### config.mk
export PLATFORM = ihp-sg13g2
export DESIGN_NAME = custom_axi_ip_arbiter
export DESIGN_NICKNAME = d
export VERILOG_FILES = /design/src/rtl/custom_axi_ip_pkg.sv /design/src/rtl/custom_axi_ip_rr_pick.sv /design/src/rtl/custom_axi_ip_arbiter.sv
export SDC_FILE = /design/constraint.sdc
export NUM_CORES = 1
export LEC_CHECK = 0
export ABC_CLOCK_PERIOD_IN_PS = 3150
export BUFFER_PORTS_ARGS = -buffer_cell sg13g2_buf_2
export CORE_ASPECT_RATIO = 0.5
export CORE_MARGIN = 20
export CORE_UTILIZATION = 56
export DETAILED_ROUTE_END_ITERATION = 8
export PLACE_DENSITY = 0.88
export RECOVER_POWER = 100
export SYNTH_ARGS = -nofsm -noshare
export SYNTH_HDL_FRONTEND = slang
export SYNTH_SLANG_ARGS = --single-unit
### constraint.sdc
create_clock -name clk_i -period 3.15 [get_ports clk_i]
set_input_delay 0 -clock clk_i [delete_from_list [all_inputs] [get_ports clk_i]]
set_output_delay 0 -clock clk_i [all_outputs]
set_load 0.02 [all_outputs]
### src/rtl/custom_axi_ip_pkg.sv
// Shared types and constants for the custom_axi_ip request arbiter.
package custom_axi_ip_pkg;

    typedef enum logic [1:0] {
        ARB_IDLE,
        ARB_ISSUE,
        ARB_WAIT,
        ARB_RESP
    } arb_state_e;

    localparam logic [7:0] ERR_CNT_MAX = 8'hFF;

endpackage

### src/rtl/custom_axi_ip_rr_pick.sv
// Combinational round-robin selector: first set request at or above ptr_i, with wrap.
module custom_axi_ip_rr_pick #(
    parameter int unsigned NUM_REQ = 4
) (
    input  logic [NUM_REQ-1:0]         req_i,
    input  logic [$clog2(NUM_REQ)-1:0] ptr_i,
    output logic                       any_o,
    output logic [$clog2(NUM_REQ)-1:0] winner_o
);

    localparam int unsigned IW = $clog2(NUM_REQ);

    int unsigned idx;

    always_comb begin
        any_o    = 1'b0;
        winner_o = '0;
        idx      = 0;
        for (int unsigned off = 0; off < NUM_REQ; off++) begin
            idx = (32'(ptr_i) + off) % NUM_REQ;
            if (!any_o && req_i[IW'(idx)]) begin
                any_o    = 1'b1;
                winner_o = IW'(idx);
            end
        end
    end

endmodule

### src/rtl/custom_axi_ip_arbiter.sv
// Round-robin arbiter sharing one custom_axi_ip datapath between NUM_REQ requesters,
// with completion timeout and a per-requester valid/ready response channel.
module custom_axi_ip_arbiter
    import custom_axi_ip_pkg::*;
#(
    parameter int unsigned NUM_REQ    = 4,
    parameter int unsigned DATA_WIDTH = 16,
    parameter int unsigned TIMEOUT    = 64
) (
    input  logic                          clk_i,
    input  logic                          rst_ni,
    input  logic [NUM_REQ-1:0]            req_valid_i,
    output logic [NUM_REQ-1:0]            req_ready_o,
    input  logic [NUM_REQ*DATA_WIDTH-1:0] req_data_i,
    output logic [NUM_REQ-1:0]            rsp_valid_o,
    input  logic [NUM_REQ-1:0]            rsp_ready_i,
    output logic [DATA_WIDTH-1:0]         rsp_data_o,
    output logic                          rsp_err_o,
    output logic [DATA_WIDTH-1:0]         ip_din_o,
    output logic                          ip_enable_o,
    input  logic [DATA_WIDTH-1:0]         ip_dout_i,
    input  logic                          ip_done_i,
    output logic                          busy_o,
    output logic [$clog2(NUM_REQ)-1:0]    grant_id_o,
    output logic [7:0]                    err_cnt_o
);

    localparam int unsigned IW = $clog2(NUM_REQ);
    localparam int unsigned CW = $clog2(TIMEOUT);
    localparam logic [CW-1:0] WAIT_LAST = CW'(TIMEOUT - 1);
    localparam logic [IW-1:0] LAST_REQ  = IW'(NUM_REQ - 1);

    arb_state_e            state_q, state_d;
    logic [IW-1:0]         rr_ptr_q, rr_ptr_d;
    logic [IW-1:0]         grant_q, grant_d;
    logic [DATA_WIDTH-1:0] din_q, din_d;
    logic [DATA_WIDTH-1:0] rsp_data_q, rsp_data_d;
    logic                  rsp_err_q, rsp_err_d;
    logic [CW-1:0]         wait_q, wait_d;
    logic [7:0]            err_cnt_q, err_cnt_d;

    logic                  any_valid;
    logic [IW-1:0]         winner;
    logic [DATA_WIDTH-1:0] req_data_arr [NUM_REQ];

    for (genvar g = 0; g < NUM_REQ; g++) begin : g_unpack
        assign req_data_arr[g] = req_data_i[g*DATA_WIDTH +: DATA_WIDTH];
    end

    custom_axi_ip_rr_pick #(
        .NUM_REQ(NUM_REQ)
    ) u_pick (
        .req_i   (req_valid_i),
        .ptr_i   (rr_ptr_q),
        .any_o   (any_valid),
        .winner_o(winner)
    );

    always_ff @(posedge clk_i) begin
        if (!rst_ni) begin
            state_q    <= ARB_IDLE;
            rr_ptr_q   <= '0;
            grant_q    <= '0;
            din_q      <= '0;
            rsp_data_q <= '0;
            rsp_err_q  <= 1'b0;
            wait_q     <= '0;
            err_cnt_q  <= '0;
        end else begin
            state_q    <= state_d;
            rr_ptr_q   <= rr_ptr_d;
            grant_q    <= grant_d;
            din_q      <= din_d;
            rsp_data_q <= rsp_data_d;
            rsp_err_q  <= rsp_err_d;
            wait_q     <= wait_d;
            err_cnt_q  <= err_cnt_d;
        end
    end

    always_comb begin
        state_d     = state_q;
        rr_ptr_d    = rr_ptr_q;
        grant_d     = grant_q;
        din_d       = din_q;
        rsp_data_d  = rsp_data_q;
        rsp_err_d   = rsp_err_q;
        wait_d      = wait_q;
        err_cnt_d   = err_cnt_q;
        req_ready_o = '0;
        rsp_valid_o = '0;
        ip_enable_o = 1'b0;

        unique case (state_q)
            ARB_IDLE: begin
                // Ready is only offered to the winner, so any_valid implies a handshake.
                if (any_valid) begin
                    req_ready_o[winner] = 1'b1;
                    din_d               = req_data_arr[winner];
                    grant_d             = winner;
                    state_d             = ARB_ISSUE;
                end
            end
            ARB_ISSUE: begin
                ip_enable_o = 1'b1;
                wait_d      = '0;
                state_d     = ARB_WAIT;
            end
            ARB_WAIT: begin
                if (ip_done_i) begin
                    rsp_data_d = ip_dout_i;
                    rsp_err_d  = 1'b0;
                    state_d    = ARB_RESP;
                end else if (wait_q == WAIT_LAST) begin
                    rsp_data_d = '0;
                    rsp_err_d  = 1'b1;
                    if (err_cnt_q != ERR_CNT_MAX) begin
                        err_cnt_d = err_cnt_q + 8'd1;
                    end
                    state_d = ARB_RESP;
                end else begin
                    wait_d = wait_q + 1'b1;
                end
            end
            ARB_RESP: begin
                rsp_valid_o[grant_q] = 1'b1;
                if (rsp_ready_i[grant_q]) begin
                    rr_ptr_d = (grant_q == LAST_REQ) ? '0 : grant_q + 1'b1;
                    state_d  = ARB_IDLE;
                end
            end
            default: state_d = ARB_IDLE;
        endcase
    end

    assign ip_din_o   = din_q;
    assign rsp_data_o = rsp_data_q;
    assign rsp_err_o  = rsp_err_q;
    assign busy_o     = (state_q != ARB_IDLE);
    assign grant_id_o = grant_q;
    assign err_cnt_o  = err_cnt_q;

endmodule
# Word-level counts from Yosys, hierarchy flattened
# Cells that the tools add are included.
dict set report word_totals {
  regBits 53
  in_bits 91
}
dict set report classes {
  muxes 42
  reduce_logical 18
  bitwise_logic 2
  n_lt_le_gt_ge 9
  add_sub_neg 6
  n_eq_ne 11
}
# op n
set ops {}
lappend ops {{$mux 16} 4}
lappend ops {{$bmux 16 s2} 1}
lappend ops {{$lt 2x3->1 const B} 6}
lappend ops {{$mux 2} 9}
lappend ops {{$mux 1} 14}
lappend ops {{$mux 4} 3}
lappend ops {{$mux 6} 2}
lappend ops {{$pmux 6 s2} 1}
lappend ops {{$bmux 1 s2} 5}
lappend ops {{$add 8x1->8 const B} 1}
lappend ops {{$ne 2x2->1 const B} 4}
lappend ops {{$ne 8x8->1 const B} 1}
lappend ops {{$pmux 2 s4} 1}
lappend ops {{$add 6x1->6 const B} 1}
lappend ops {{$eq 2x2->1 const B} 3}
lappend ops {{$eq 6x6->1 const B} 1}
lappend ops {{$reduce_and 2->1} 3}
lappend ops {{$reduce_and 3->1} 2}
lappend ops {{$reduce_bool 2->1} 3}
lappend ops {{$logic_and 1x1->1} 5}
lappend ops {{$add 2x1->2 const B} 2}
lappend ops {{$add 2x2->2 const B} 2}
lappend ops {{$demux 1 s2} 2}
lappend ops {{$ge 2x1->1 const B} 2}
lappend ops {{other kinds (8)} 10}

# Logic depth before layout (Yosys ltp)
dict set report logic_depth {
  depth_word 18
  depth_mapped 9
  mapped_depth_nobuf 5
}

# Modules after synthesis
# From an unflattened synthesis, not the netlist that was laid out.
dict set report hier_totals {
  hier_cells 309
  area_unflattened_um2 5446.8
}
# module n_inst cells_each seq_area_each_um2 area_per_inst_um2
set modules_own_cells {}
lappend modules_own_cells {custom_axi_ip_arbiter 1 295 2596.4 5310.7}
lappend modules_own_cells {custom_axi_ip_rr_pick 1 14 0.0 136.1}

# Worst setup path after synthesis
# Ideal clock, no wire load.
dict set report synth_path {
  path_type {register to register}
  startpoint {register state_q[0]}
  endpoint {register din_q[0] (netlist: ip_din_o[0])}
  synth_period_minus_slack_ns 1.059
  arrival_ns 0.932
  setup_time_ns 0.127
  n_path_buf 4
  stages_incl_launch_ff 10
  slack_ns 2.091
  t_required_ns 3.023
  cell_sequence {dfrbpq_1 -> buf_4 -> or2_1 -> buf_4 -> or2_1 -> buf_4 -> buf_8 -> a21oi_1 -> nand2_1 -> o21ai_1}
}
dict set report synth_between {
  elab_chain_cells 2
}
# element line
set synth_rtl {}
lappend synth_rtl {{from (decl)} custom_axi_ip_arbiter.sv:33} ;# arb_state_e state_q, state_d;
lappend synth_rtl {{from (signal assigned)} custom_axi_ip_arbiter.sv:70} ;# state_q <= state_d;
lappend synth_rtl {{$logic_not 2->1} custom_axi_ip_arbiter.sv:94} ;# unique case (state_q)
lappend synth_rtl {{$reduce_and 2->1 (no source line)} n/a}
lappend synth_rtl {{to (signal assigned)} custom_axi_ip_arbiter.sv:73} ;# din_q <= din_d;
lappend synth_rtl {{to (decl)} custom_axi_ip_arbiter.sv:36} ;# logic [DATA_WIDTH-1:0] din_q, din_d;
# Every way passes these cells.
# A chain may end at the register's enable or synchronous reset.

# Final worst setup path
dict set report layout_path {
  startpoint {register state_q[0]}
  endpoint {register din_q[3] (netlist: ip_din_o[3])}
}
# Same word-level chain as after synthesis.

==> impl_results.md <==
- Largest vdd supply drop: between 4000 and 5000 µV
- Drt drc: 0
- Later-pin clock latency in the skew report: 170 ps
- First-pass GRT wire length: about 24 mm
- Fin crit period: roughly 1600 ps
- CTS Buffer Depth: 2
- Status: finished, final reports clean
- FF-to-FF setup slack: approximately 1500 ps
- RSZ-0062 raised after global routing: no
- Average via count per standard cell: ~5.5
- Yosys reg bits: between 50 and 60
- CP max stage cell: nor2_1
- Clk root buf: buf_8
- Top cell type by total area after synthesis: dfrbpq_1
- Die area: 22400 µm²
- CTS buffer count: 9
- Layout Nets: 749
- Worst slack, placed: 1580 ps
- Synth top area cells: dfrbpq_1, o21ai_1, a21oi_1, inv_1, nor2_1
- Fin. max-slew vios: 0
- Most common library cells after synthesis: o21ai_1, dfrbpq_1, inv_1
- Final setup margin: 1540 ps
- Pre-Repair DR Iteration Count: 4
- Post-layout util: between 70% and 80%
- Post-CTS setup-driven buffer insertion count: 0
- CTS-repair resized insts: 0
- CTS HTree Levels: 3
- Initial Util: around three fifths
- Share of layout cells above drive strength 1: about 17%
- CTS tree: built
- Largest net degree at the start of global routing: 9
- Chip width: between 150 and 200 µm
- Worst R2R Start: state_q[0]$_SDFFE_PN0P_
- Cell area after synthesis: about 6500 µm²
- DP HPWL: 12.9 mm
- Syn_area_per_cell: 14.3 µm²
- # rows: 19
- Initial antenna violation count: 0
- Tcrit/Tclk final: between 50% and 60%
- Post-synthesis cell count: ~460
- Metal4 wire length: roughly 550 µm
- Worst-Margin Slew: ~450 ps
- Worst Path Max Fanout: 8
- Vias in the first global route: 3616
- Die span in y: 116 µm
- Power Dens Cells: approximately 210 nW/µm²
- Area Overhead vs Synth: 21.7%
- Total GRT Usage: under 10%
- Register area share after synthesis: between 30% and 40%
- Final setup viols: 0
- Wirelength per Cell: between 20 and 25 µm
- CP Launch Type: flop
- Min-Delay Endpoint: rsp_data_o[13]$_SDFFE_PN0P_
- DRT Wirelength: about 16 mm
- Worst Path Required: roughly 3200 ps
- Reg clk slew, reported paths: roughly 30 ps
- Sink Count: between 50 and 60
- Max Freq: between 600 and 700 MHz
- Crit path buf inv count: 2
- Hold path depth: 3
- CORE AREA: approximately 11000 µm²
- Fin Clk Skew: around 3.4 ps
- Leak: roughly 220 nW
- Count leader, synth: o21ai_1
- Gpl congestion: about 0.55
- Crit path top cell by count: o21ai_1
- Synth Flop Type: dfrbpq_1
- Routed Metal2 length: 8.70 mm
- Number of tapcells: 0
- Hold Buf Count CTS: 3
- Worst Setup Path Type: flop to flop
- Min-Delay Startpoint: ip_dout_i[13]
- Hold Path Class: input pin to flop
- Yosys synthesis warning count: 1
- Post-route ant nets: 0
- CP arrival: 1670 ps
- Via Count: roughly 3.6k
- Total Power: 1.67 mW
- Post-route design area: between 7000 and 8000 µm²
- Slew Limit Headroom: around 80%
- CP endpoint kind: flop
- Final hold viol count: 0
- Post-synth top area share: between 30 and 40%
- Antenna cells: 0
- Crit-path max cell delay: roughly 320 ps
- Number of I/O port buffers: around 140
- Worst path top cell family by delay: simple AND/OR/NAND/NOR gates
- Max cap viols: 0
- Max-fanout violation count: 0
- Cell Area, Placed: between 7000 and 8000 µm²
- Critical Path Stages: 7
- Worst R2R Path Depth: 7
- Total I/O pin count: between 100 and 150
- Worst path cell trace: or2_1 > nor2_1 > buf_1 > buf_1 > o21ai_1 > o21ai_1 > o21ai_1
- Metal3 wire len: around 6.3 mm
- Grt ovf: 0
- Initial DRC count: ~220
- Post-synthesis cell type count: 37
- Post-Route Setup TNS: 0 ps
- Reg2reg end: ip_din_o[3]$_SDFFE_PN0P_
-- cell type report --
type                       count  area (µm²)
clock inverter                 3        16.3
timing repair buffer         179        1490
inverter                      50         272
tie                           53         385
sequential                    53        2600
multi-input combinational    312        2980
fill                         574        2970
clock buffer                   9         212
-- report_power, final --
group	total (mW)	internal (mW)	switching [mW]
Combinational	0.297	0.110	0.187
Sequential	0.999	0.977	0.0213
Clock	0.370	0.213	0.157
Total	1.67	1.30	0.365
-- cell families after synthesis --
logic type,synth area share [%]
compound gates,23.1
xor+xnor,1.78
buf+inv,13.2
flops,39.7
mux,1.14
other cells,0.111
simple gates,20.9
-- cells in the final DEF, fill, tap and decap left out, types with 9 or more instances in the layout --
master	count
nor3_1	22
inv_1	53
buf_1	85
a22oi_1	17
nor2_1	38
tiehi	53
dfrbpq_1	53
and2_1	20
nand2_1	26
o21ai_1	69
buf_8	9
buf_2	91
a21oi_1	50
-- per-layer routing --
metal / global-route usage, % / part of all wire [%] / vias to the layer above
Metal1: - / - / 1932
Metal2: 24.9 / 56 / 1612
Metal3: 13.7 / 41 / 100
Metal4: 0.0791 / 3.5 / 0
Metal5: 0 / 0 / -
-- worst register-to-register path: cells and delay by family (launching register included) --
kind	cells	stage delay, ps
AOI/OAI and AO/OA	3	320
buffers and inverters	2	380
DFF	1	230
and+or+nand+nor	2	560
-- sequential cells by signal (all words and copies together), names as in the netlist --
signal,flops
state_q,2
rr_ptr_q,2
grant_id_o,2
wait_q,6
rsp_data_o,16
rsp_err_o,1
ip_din_o,16
err_cnt_o,8
-- worst max-delay path by stage --
stage	startpoint	endpoint	slack (ps)
final	state_q[0]$_SDFFE_PN0P_	ip_din_o[3]$_SDFFE_PN0P_	1540
after global routing	rr_ptr_q[1]$_SDFFE_PN0P_	ip_din_o[4]$_SDFFE_PN0P_	1330
after CTS	state_q[0]$_SDFFE_PN0P_	ip_din_o[12]$_SDFFE_PN0P_	1570
after detailed placement	state_q[0]$_SDFFE_PN0P_	ip_din_o[3]$_SDFFE_PN0P_	1580
after global placement	state_q[0]$_SDFFE_PN0P_	ip_din_o[12]$_SDFFE_PN0P_	1610
after floorplan	state_q[0]$_SDFFE_PN0P_	ip_din_o[0]$_SDFFE_PN0P_	2090
-- stage by stage --
stage	std cells	hold WS, ps
2_1_floorplan	510	114
3_3_place_gp	644	181
3_5_place_dp	644	185
4_1_cts	659	1.47
5_1_grt	659	4.62
6_report	659	12.8
No activity file was read; power rests on OpenSTA's default activity.
